<file path="src/rtl/param_delay_line.sv">
// param_delay_line: WIDTH-bit data plus a valid bit, delayed by DEPTH
// clock-enabled register stages. Supports stall (CE), a synchronous flush
// that kills every in-flight valid, and a live count of valid tokens held.
module param_delay_line #(
  parameter int unsigned      WIDTH = 1,
  parameter int unsigned      DEPTH = 1,
  parameter logic [WIDTH-1:0] INIT  = '0
) (
  input  logic                       CLK,
  input  logic                       ASYNCRESET,
  input  logic [WIDTH-1:0]           I,
  input  logic                       valid_in,
  input  logic                       CE,
  input  logic                       flush,
  output logic [WIDTH-1:0]           O,
  output logic                       valid_out,
  output logic [$clog2(DEPTH+1)-1:0] count
);

  localparam int unsigned CW = $clog2(DEPTH + 1);

  logic [WIDTH-1:0] r_data [DEPTH];
  logic [DEPTH-1:0] r_valid;
  logic [CW-1:0]    r_count;
  logic [CW-1:0]    w_count_next;
  logic             w_last_valid;

  assign w_last_valid = r_valid[DEPTH-1];

  // Stage 0 data: captures I on every enabled edge; data is never gated by valid.
  always_ff @(posedge CLK or posedge ASYNCRESET) begin
    if (ASYNCRESET) begin
      r_data[0] <= INIT;
    end else if (CE) begin
      r_data[0] <= I;
    end
  end

  // Stage 0 valid: flush wins over the token presented in the same cycle.
  always_ff @(posedge CLK or posedge ASYNCRESET) begin
    if (ASYNCRESET) begin
      r_valid[0] <= 1'b0;
    end else if (flush) begin
      r_valid[0] <= 1'b0;
    end else if (CE) begin
      r_valid[0] <= valid_in;
    end
  end

  // Stages 1..DEPTH-1 shift from the previous stage; empty when DEPTH == 1.
  for (genvar gi = 1; gi < DEPTH; gi++) begin : g_stage
    // Data of stage gi follows stage gi-1 on enabled edges, flush or not.
    always_ff @(posedge CLK or posedge ASYNCRESET) begin
      if (ASYNCRESET) begin
        r_data[gi] <= INIT;
      end else if (CE) begin
        r_data[gi] <= r_data[gi-1];
      end
    end

    // Valid of stage gi shifts on enabled edges and is cleared by flush.
    always_ff @(posedge CLK or posedge ASYNCRESET) begin
      if (ASYNCRESET) begin
        r_valid[gi] <= 1'b0;
      end else if (flush) begin
        r_valid[gi] <= 1'b0;
      end else if (CE) begin
        r_valid[gi] <= r_valid[gi-1];
      end
    end
  end

  // Occupancy: one token enters and/or one leaves per enabled edge, so the
  // count moves by at most one and stays equal to the number of set valids.
  always_comb begin
    w_count_next = r_count;
    if (flush) begin
      w_count_next = '0;
    end else if (CE) begin
      if (valid_in && !w_last_valid) begin
        w_count_next = r_count + CW'(1);
      end else if (!valid_in && w_last_valid) begin
        w_count_next = r_count - CW'(1);
      end
    end
  end

  // Occupancy register.
  always_ff @(posedge CLK or posedge ASYNCRESET) begin
    if (ASYNCRESET) begin
      r_count <= '0;
    end else begin
      r_count <= w_count_next;
    end
  end

  assign O         = r_data[DEPTH-1];
  assign valid_out = w_last_valid;
  assign count     = r_count;

`ifndef SYNTHESIS
  // Bit k set: a token was accepted k+1 edges ago and every edge since then
  // was enabled without flush, so it must now sit k stages down the line.
  logic [DEPTH-1:0] r_chk_tok;

  // Tracks tokens launched under uninterrupted enable for the latency check.
  always_ff @(posedge CLK or posedge ASYNCRESET) begin
    if (ASYNCRESET) begin
      r_chk_tok <= '0;
    end else if (CE && !flush) begin
      r_chk_tok <= (r_chk_tok << 1) | DEPTH'(valid_in);
    end else begin
      r_chk_tok <= '0;
    end
  end

  a_latency : assert property (@(posedge CLK) disable iff (ASYNCRESET)
    r_chk_tok[DEPTH-1] |-> valid_out);

  a_count_max : assert property (@(posedge CLK) disable iff (ASYNCRESET)
    32'(r_count) <= DEPTH);

  a_count_pop : assert property (@(posedge CLK) disable iff (ASYNCRESET)
    32'(r_count) == $countones(r_valid));

  a_flush : assert property (@(posedge CLK) disable iff (ASYNCRESET)
    flush |=> !valid_out);
`endif

endmodule

</file>
<file path="config.mk">
export PLATFORM = asap7
export DESIGN_NAME = param_delay_line
export DESIGN_NICKNAME = d
export VERILOG_FILES = /design/src/rtl/param_delay_line.sv
export SDC_FILE = /design/constraint.sdc
export NUM_CORES = 1
export LEC_CHECK = 0
export BUFFER_PORTS_ARGS = -buffer_cell BUFx2_ASAP7_75t_R
export CAP_MARGIN = 20
export CORE_AREA = 1 1 5.1 5.3
export CORNER = TC
export CTS_CLUSTER_DIAMETER = 30
export DETAILED_ROUTE_END_ITERATION = 8
export DIE_AREA = 0 0 6.1 6.3
export PLACE_DENSITY = 0.45
export SETUP_SLACK_MARGIN = 5.0
export SYNTH_ARGS = -nofsm -noshare
export SYNTH_HDL_FRONTEND = slang
export SYNTH_SLANG_ARGS = --single-unit
</file>
<file path="constraint.sdc">
# times in ps, capacitances in fF
create_clock -name CLK -period 160 [get_ports CLK]
set_input_delay 16 -clock CLK [delete_from_list [all_inputs] [get_ports CLK]]
set_output_delay 16 -clock CLK [all_outputs]
set_load 5 [all_outputs]
</file>
* Yosys cells after proc, flatten, opt, wreduce, memory -nomap -nowiden *
Index checks and enable logic that the tools add are counted.

storage, ports and cells
  register bits after elaboration = 3
  input port bits = 6
  output and inout port bits = 3
  logic and storage cells = 18

operators by class
  add/sub/neg operators = 2
  muxes and demuxes = 6
  reduce and logical (&&, ||, !) cells = 7

operators with widths
  operator             number
  $mux 1               6
  $reduce_bool 3->1    1
  $logic_and 1x1->1    2
  $logic_not 1->1      2
  $reduce_and 2->1     1
  $reduce_bool 2->1    1
  $add 1x1->1 const B  1
  $sub 1x1->1 const B  1

* Longest topological paths before layout *
Gate-level depths: netlist of run 1.

  depth in word-level cells = 6
  depth in mapped cells = 3
  mapped depth without buffers = 3

* Least setup slack after synthesis of run 1 *
OpenSTA, ideal clock, no wires.

  path type = reg2reg
  start = register r_valid, in the netlist valid_out
  end = register r_count, in the netlist count
  library setup time = 18.8 ps
  arrival = 142.6 ps
  required time = 141.2 ps
  path slack = -1.3 ps
  cell stages (with the launch flop) = 4
  buffers on the path = 0
  clock period less this slack = 161.3 ps
  cells stage by stage = DFFASRHQNx1 > XNOR2x1 > AND3x1 > OA21x2

on the way
  word-level cells in the longest chain between the ends = 5
  elaborated cells between the ends (all ways) = 8
  those cells by class = mux: 3; reduce/logical: 5

ends and longest elaborated chain
  element               line  RTL
  from (decl)           23    logic [DEPTH-1:0] r_valid;
  $logic_not 1->1       80    if (valid_in && !w_last_valid) begin
  $logic_and 1x1->1     80
  $mux 1                80
  $mux 1                79    end else if (CE) begin
  $mux 1                77    if (flush) begin
  to (signal assigned)  93    r_count <= w_count_next;
  to (decl)             24    logic [CW-1:0] r_count;

Parallel ways exist; a longest one is shown, timed or not. The select of a mux whose other input is x is not followed.
A chain may end at the register's enable or synchronous reset.

* Final worst setup path of run 1 *
Ends and elaborated chain as after synthesis.

==> results_dict.tcl, run 1 <==
set metrics [dict create \
    grt_use_total_pct 2.33 \
    r2r_end "count$_DFFE_PP0P_" \
    htree_levels 1 \
    cts_num_sinks 3 \
    worst_setup_path_end_kind "flip-flop" \
    wl_m4_um 6 \
    violations "negative setup slack" \
    pwr-share-clk_pct 46.7 \
    diodes 0 \
    vias 226 \
    area_growth_pct 109 \
    grt_pass1_vias 225 \
    peakVddDrop_mv 2.52 \
    cp-start-kind "flip-flop" \
    worstMarginPinSlew_ps 34.5 \
    grt_first_pass_wirelength_um 95 \
    synth_area_um2 2.32 \
    drt-total-wl_um 60 \
    synth_cells 18 \
    grt_overflow 0 \
    intPower_uw 55.7 \
    cts_made_buffers 3 \
    start_util_pct 14.1 \
    power_density_nw_per_um2 16500 \
    cp_max_fo 2 \
    tritoncts "done" \
    drt-wirelength-per-cell_um 0.870 \
    place_ws_ps 5.96 \
    path_clk_slew_ps 10 \
    drc 0 \
    fin_ws_ps -8.43 \
    p_switching_uw 24.4 \
    dieArea_um2 38.4 \
    die_h_um 6.30 \
    design_area_um2 4.86 \
    hold-worst-slack_ps 6.18 \
    grt_max_degree 5 \
    dr_wl_m3_um 31 \
    synth_area_leaders "DFFASRHQNx1 (49%), INVx1 (11%), OA21x2 (8.8%)" \
    fin_skew_ps 0.611 \
    syn_avg_cell_area_um2 0.129 \
    rsz0062_at_grt "true" \
    cp.required_ps 177 \
    drive_gt1_share_pct 59.0 \
    cts_root_buf "BUFx2" \
    clock_latency_ps 34 \
    outcome "finished with violations" \
    stdcell_count 69 \
    hp-class "in -> reg" \
    place_inst 59 \
    critPathArrivalTime_ps 186 \
    coreArea_um2 16.4 \
    gp_congestion 0.457 \
    yosysSeqAreaShare_pct 49.1 \
    fin_nets 46 \
    drt-pass1-iter-count 1 \
    yosys_warnings 1 \
    vias_per_cell 3.28 \
    timing.final.crit_period_ps 168 \
    r2r_cells 4 \
    p_total_uw 80.1 \
    maxSlewViolCount 0 \
    mostFrequentLayoutCells "BUFx2 (11), BUFx3 (7), INVx1 (5), DFFASRHQNx1 (3), TIEHIx1 (3)" \
    dpl-instance-area_um2 3.95 \
    layout_commonest_cell "BUFx2" \
    post-route-period-util_pct 105 \
    die_w_um 6.10 \
    first_iter_violations 0 \
    drt-m2-wl_um 16 \
    final_hold_viol_count 0 \
    path_class "reg -> reg" \
    share_seq_of_total_power_pct 24.6 \
    combPwrFrac_pct 28.7 \
    yosys.area.top_type "DFFASRHQNx1" \
    fmax_ghz 5.94 \
    cts_buffer_depth 2 \
    min_from "I" \
    io_pins 9 \
    r2r-start "valid_out$_DFFE_PP0P_" \
    postRouteAntennaNets 0 \
    synth_top_area_share_pct 49.1 \
    slew_headroom_pct 89.2 \
    reg2reg_slack_ps -8 \
    rows 15 \
    portBuffers 8 \
    ys_ff_latch 3 \
    cap_violations 0 \
    hpwl_um 39.8 \
    p_leak_uw 0.00333 \
    yosys.cell_types.count 9 \
    whs_endpoint "O$_DFFE_PP0P_" \
    switching_share_pct 30.4 \
    setup_viol 2 \
    hold_depth 2 \
]
## registers in the layout, summed over array words and instances, names as in the netlist
name,flops
O,1
count,1
valid_out,1
## synth_stat cells
library cell	n
INVx1	6
DFFASRHQNx1	3
OA21x2	2
AND3x1	1
AOI21x1	1
OA211x2	1
XNOR2x1	1
TIEHIx1	1
NAND2x1	2
## critical path, stage by stage, from the launching register on
cell,delay (ps)
DFFASRHQNx1,58
BUFx3,22
XNOR2x1,23
AND3x1,26
OA21x2,21
## power by group through the flow
stage | clock network, uW | registers [uW] | logic [uW]
floorplan | 0 | 20.6 | 10.4
global placement | 0 | 20.6 | 16.5
detailed placement | 0 | 20.6 | 16.5
CTS | 37.5 | 19.7 | 22.0
global route | 39.6 | 19.9 | 24.0
finish | 37.4 | 19.7 | 23.0
## what timing repair did
item | CTS | global route
endpoints found under the hold margin | 3 | 0
gates cloned | 0 | 0
setup endpoints to repair | 4 | 4
setup buffers | 3 | 1
hold buffers | 2 | 0
pin swaps | 0 | 1
gates resized for setup | 5 | 1
## worst max path at each step
stage	depth (start not counted)	endpoint	from	slack, ps
final	4	count$_DFFE_PP0P_	valid_out$_DFFE_PP0P_	-8
after CTS	4	count$_DFFE_PP0P_	valid_out$_DFFE_PP0P_	-7
after global placement	3	count$_DFFE_PP0P_	valid_out$_DFFE_PP0P_	7
after detailed placement	3	count$_DFFE_PP0P_	valid_out$_DFFE_PP0P_	6
after global routing	4	count$_DFFE_PP0P_	valid_out$_DFFE_PP0P_	-12
after floorplan	3	count$_DFFE_PP0P_	valid_out$_DFFE_PP0P_	1
## cell type report
| cell class | count | area, um2 |
|---|---|---|
| Tie cell | 3 | 0.131 |
| Timing Repair Buffer | 15 | 1.27 |
| Clock buffer | 4 | 0.292 |
| Inverter | 6 | 0.277 |
| Fill cell | 99 | 11.5 |
| Tap cell | 30 | 0.875 |
| Sequential cell | 3 | 1.14 |
| Multi-Input combinational cell | 8 | 0.875 |
## stage by stage
| step | utilization (%) | setup TNS [ps] |
|---|---|---|
| floorplan | - | 0 |
| global placement | 24.1 | 0 |
| detailed placement | 24.1 | 0 |
| CTS | 29.0 | -8.40 |
| global route | 29.6 | -19.5 |
| finish | 29.6 | -9.33 |
## kinds of logic after synthesis
logic type                share of synthesized area (%)
DFF                                                49.1
buffers and inverters                              11.3
xor gates and xnor gates                           7.55
AOI/OAI and AO/OA                                  18.9
and+or+nand+nor                                    11.3
other                                              1.89
## per-layer routing
metal	vias to the layer above	share of wire, %	global-route usage (%)
M2	119	27	2.78
M5	0	10	2.39
M7	-	0	0
M6	0	0	0
M3	12	52	4.31
M4	6	10	2.18
M1	89	-	-
No activity file was read; power rests on OpenSTA's default activity.
==> inputs of run 2 (changes only) <==
- SKIP_LAST_GASP: not set -> 1
- TNS_END_PERCENT: not set -> 1
==> run 2 against run 1 <==
Against the previous run:
- sequential cell count stayed put
- design area is 7.5% lower
- the flow still finishes with violations (negative setup slack)
- combinational power is 20% lower
==> results_dict.tcl, run 2 (synthesis gave the netlist of run 1 again) <==
set metrics [dict create \
    fin_skew_ps 0.466 \
    fin_ws_ps -7.71 \
    setup_viol 3 \
    hpwl_um 39.8 \
    outcome "finished with violations" \
    drc 0 \
    drt-pass1-iter-count 2 \
    r2r-start "valid_out$_DFFE_PP0P_" \
    drive_gt1_share_pct 52.8 \
    hold_depth 3 \
    tritoncts "done" \
    cp_max_fo 2 \
    fin_nets 43 \
    vias_per_cell 3.15 \
    r2r_cells 4 \
    cts_root_buf "BUFx2" \
    grt_max_degree 5 \
    hp-class "in -> reg" \
    portBuffers 8 \
    cts_made_buffers 3 \
    first_iter_violations 6 \
    cts_num_sinks 3 \
    startpoint "valid_out$_DFFE_PP0P_" \
    grt_first_pass_wirelength_um 92 \
    grt_overflow 0 \
    die_w_um 6.10 \
    utilization_pct 27.4 \
    critPathSlowestCell "DFFASRHQNx1" \
    fmax_ghz 5.96 \
    rows 15 \
    drt-wirelength-per-cell_um 0.818 \
    worstMarginPinSlew_ps 39.3 \
    clock_latency_ps 34 \
    r2r_end "count$_DFFE_PP0P_" \
    mostFrequentLayoutCells "BUFx2 (13), INVx1 (6), DFFASRHQNx1 (3), TIEHIx1 (3), BUFx3 (3)" \
    timing.final.crit_period_ps 168 \
    crit_end "count$_DFFE_PP0P_" \
    n_fill_cell 101 \
    final_hold_viol_count 0 \
    violations "negative setup slack" \
    postRouteAntennaNets 0 \
    drt-total-wl_um 54 \
    worst_setup_path_end_kind "flip-flop" \
    diodes 0 \
    p_leak_uw 0.00269 \
    cts_buffer_depth 2 \
    tns_ps -16.1 \
    grt_pass1_vias 227 \
    io_pins 9 \
    cap_violations 0 \
    grt_use_total_pct 2.27 \
    path_class "reg -> reg" \
    gp_congestion 0.457 \
    maxSlewViolCount 0 \
    crit_chain "BUFx3 > XNOR2x1 > AND3x1 > OA21x2" \
    coreArea_um2 16.4 \
    critPathArrivalTime_ps 185 \
    cp-start-kind "flip-flop" \
    worst_path_largest_cell_delay_ps 58 \
    rsz0062_at_grt "true" \
    area_growth_pct 93.7 \
    post-route-period-util_pct 105 \
    die_h_um 6.30 \
    peakVddDrop_mv 2.42 \
    layout_commonest_cell "BUFx2" \
    path_clk_slew_ps 11 \
    reg2reg_slack_ps -8 \
    vias 208 \
    slew_headroom_pct 87.7 \
    cp.required_ps 177 \
    htree_levels 1 \
    power_density_nw_per_um2 16900 \
    start_util_pct 14.1 \
    dieArea_um2 38.4 \
]
## run 2: changes by cell type in the layout (fill, tap and decap cells not counted)
cell and change:
BUFx3 -4, INVx1 +1, INVx2 -1, BUFx6f -1, BUFx2 +2
## run 2: where the power goes
group | switching [uW] | internal (uW)
clock network | 12.3 | 24.9
logic | 9.40 | 8.99
registers | 1.52 | 18.6
total | 23.2 | 52.5
## run 2: cell type report
| cell class | count | area, um2 | share of cell area [%] |
|---|---|---|---|
| tap | 30 | 0.875 | 19.5 |
| clock buffer | 4 | 0.292 | 6.49 |
| sequential | 3 | 1.14 | 25.3 |
| tie | 3 | 0.131 | 2.92 |
| multi-input combinational | 8 | 0.875 | 19.5 |
| inverter | 6 | 0.262 | 5.84 |
| timing repair buffer | 12 | 0.919 | 20.5 |
## run 2: worst min path at each step
stage / to / slack [ps] / startpoint
finish: count$_DFFE_PP0P_ / 6 / flush
floorplan: O$_DFFE_PP0P_ / 2 / ASYNCRESET
CTS: count$_DFFE_PP0P_ / 6 / flush
global route: O$_DFFE_PP0P_ / 5 / I
detailed placement: count$_DFFE_PP0P_ / 20 / ASYNCRESET
global placement: O$_DFFE_PP0P_ / 20 / ASYNCRESET
## run 2: metrics by stage
step | hold WS (ps) | setup slack (ps) | instances | power [uW] | area [um2]
after floorplan | 1.54 | 1.16 | 20 | 31.0 | 2.41
after detailed placement | 19.9 | 5.96 | 59 | 37.2 | 3.95
after global routing | 5.04 | -11.9 | 66 | 79.0 | 4.49
after CTS | 5.55 | -7.11 | 66 | 76.2 | 4.49
after global placement | 20.2 | 6.52 | 59 | 37.1 | 3.95
final | 5.85 | -7.71 | 66 | 75.8 | 4.49
## run 2: critical path: cells and delay by family, from the launching register on
kind	cells	cell delay (ps)
compound gates	1	21
xor+xnor	1	23
buf+inv	1	22
flops	1	58
simple gates	1	26
## run 2: metal layers
layer / global-route usage (%) / wire length [um] / vias up
M6: 0 / 0 / 0
M7: 0 / 0 / -
M3: 3.99 / 26 / 13
M1: - / - / 83
M5: 2.50 / 6 / 0
M4: 2.29 / 7 / 6
M2: 2.67 / 14 / 106
## run 2: what timing repair did
action | CTS | global route
resized for setup | 1 | 0
endpoints found under the hold margin | 3 | 0
setup buffers | 1 | 0
hold buffers | 2 | 0
setup endpoints to repair | 4 | 4
==> inputs of run 3 (changes only) <==
- CORE_AREA: 1 1 5.1 5.3 -> 0.5 0.5 4.6 4.8
- DIE_AREA: 0 0 6.1 6.3 -> 0 0 5.1 5.3
- REMOVE_ABC_BUFFERS: not set -> 1
==> run 3 against run 2 <==
Against the previous run:
- the flow still finishes with violations (negative setup slack)
- register-to-register slack barely moved
- via count did not move
- combinational power barely moved
- final cell count did not move
- die area fell by 30%
- fmax fell by 0.71%
- core utilization did not move
- non-clock buffer count did not move
- first-iteration DRC count fell by 50%
- worst hold slack got worse by 0.19 ps
- critical path type unchanged
- critical endpoint unchanged
- largest power group unchanged
==> results_dict.tcl, run 3 (synthesis gave the netlist of run 1 again) <==
set metrics [dict create \
    htree_levels 1 \
    cp.required_ps 177 \
    coreArea_um2 16.4 \
    grt_overflow 0 \
    hold-worst-slack_ps 5.66 \
    r2r_cells 4 \
    worst_path_largest_cell_delay_ps 58 \
    worstMarginPinSlew_ps 39.9 \
    layout_commonest_cell "BUFx2" \
    cts_buffer_depth 2 \
    p_total_uw 74.9 \
    gp_congestion 0.472 \
    drc 0 \
    area_growth_pct 93.7 \
    drt-total-wl_um 41 \
    slew_headroom_pct 87.5 \
    drt-m2-wl_um 11 \
    cts_made_buffers 3 \
    post-route-period-util_pct 106 \
    io_pins 9 \
    crit_chain "BUFx3 > XNOR2x1 > AND3x1 > OA21x2" \
    design_area_um2 4.49 \
    grt_use_total_pct 2.63 \
    rsz0062_at_grt "true" \
    violations "negative setup slack" \
    timing.final.crit_period_ps 169 \
    die_h_um 5.30 \
    rows 15 \
    path_class "reg -> reg" \
    hold_depth 3 \
    first_iter_violations 3 \
    critPathArrivalTime_ps 186 \
    hp-class "in -> reg" \
    outcome "finished with violations" \
    setup_viol 3 \
    drt-wirelength-per-cell_um 0.621 \
    maxSlewViolCount 0 \
    fin_ws_ps -8.92 \
    place_inst 59 \
    vias_per_cell 3.15 \
    stdcell_count 66 \
    vias 208 \
    dieArea_um2 27.0 \
    dr_wl_m3_um 20 \
    power_density_nw_per_um2 16700 \
    hpwl_um 33.5 \
    wl_m4_um 2 \
    fmax_ghz 5.92 \
    grt_first_pass_wirelength_um 75 \
    start_util_pct 14.1 \
    diodes 0 \
    drt-pass1-iter-count 2 \
    path_clk_slew_ps 9 \
    cts_root_buf "BUFx2" \
    cts_num_sinks 3 \
    p_leak_uw 0.00269 \
    fin_skew_ps 1.15 \
    mostFrequentLayoutCells "BUFx2 (13), INVx1 (6), DFFASRHQNx1 (3), TIEHIx1 (3), BUFx3 (3)" \
    final_hold_viol_count 0 \
    grt_max_degree 5 \
    dpl-instance-area_um2 3.95 \
    clock_latency_ps 34 \
    utilization_pct 27.4 \
    critPathSlowestCell "DFFASRHQNx1" \
    worst_setup_path_end_kind "flip-flop" \
    die_w_um 5.10 \
    grt_pass1_vias 221 \
    drive_gt1_share_pct 52.8 \
    fin_nets 43 \
    postRouteAntennaNets 0 \
    cp-start-kind "flip-flop" \
    tritoncts "done" \
    cp_max_fo 2 \
    portBuffers 8 \
    peakVddDrop_mv 2.32 \
    cap_violations 0 \
]
[run 3: where the power goes]
group | total (uW) | switching, uW | internal [uW]
Combinational | 18.3 | 9.27 | 8.99
Sequential | 20.2 | 1.53 | 18.7
Clock | 36.4 | 11.6 | 24.9
Total | 74.9 | 22.4 | 52.5
[run 3: repair_timing]
item | CTS | global route
endpoints found under the hold margin | 3 | 0
cloned | 0 | 0
gates resized for setup | 1 | 0
hold buffers | 2 | 0
setup buffers | 1 | 0
endpoints found under the setup margin | 3 | 4
[run 3: final cells by class]
cell class / count / area [um2]
Tap cell: 30 / 0.875
Fill cell: 97 / 11.9
Multi-Input combinational cell: 8 / 0.875
Sequential cell: 3 / 1.14
Inverter: 6 / 0.262
Clock buffer: 4 / 0.292
Timing Repair Buffer: 12 / 0.919
Tie cell: 3 / 0.131
[run 3: worst paths after layout]
path | to | start | slack (ps)
worst max-delay path | count$_DFFE_PP0P_ | valid_out$_DFFE_PP0P_ | -9
min in group asynchronous | valid_out$_DFFE_PP0P_ | ASYNCRESET | 16
worst min register to register | O$_DFFE_PP0P_ | O$_DFFE_PP0P_ | 69
worst max register to register | count$_DFFE_PP0P_ | valid_out$_DFFE_PP0P_ | -9
max in group asynchronous | count$_DFFE_PP0P_ | ASYNCRESET | 129
worst min-delay path | count$_DFFE_PP0P_ | flush | 6
[run 3: worst max-delay path: cells and delay by family, from the launching register on]
kind / cells / cell delay (ps)
simple gates: 1 / 26
flops: 1 / 58
xor+xnor: 1 / 23
compound gates: 1 / 21
buf+inv: 1 / 22
[run 3: through the flow]
| step | setup slack (ps) | TNS (ps) |
|---|---|---|
| after floorplan | -1.33 | -1.33 |
| after global placement | 3.26 | 0 |
| after detailed placement | 2.54 | 0 |
| after CTS | -8.93 | -18.5 |
| after global routing | -13.8 | -32.1 |
| final | -8.92 | -17.7 |
[run 3: routing by layer]
metal / GRT usage [%] / up-vias / part of all wire, %
M6: 0 / 0 / 0
M1: - / 84 / -
M4: 0.177 / 11 / 4.9
M5: 4.33 / 0 / 15
M2: 4.40 / 97 / 27
M3: 4.28 / 16 / 49
M7: 0 / - / 0
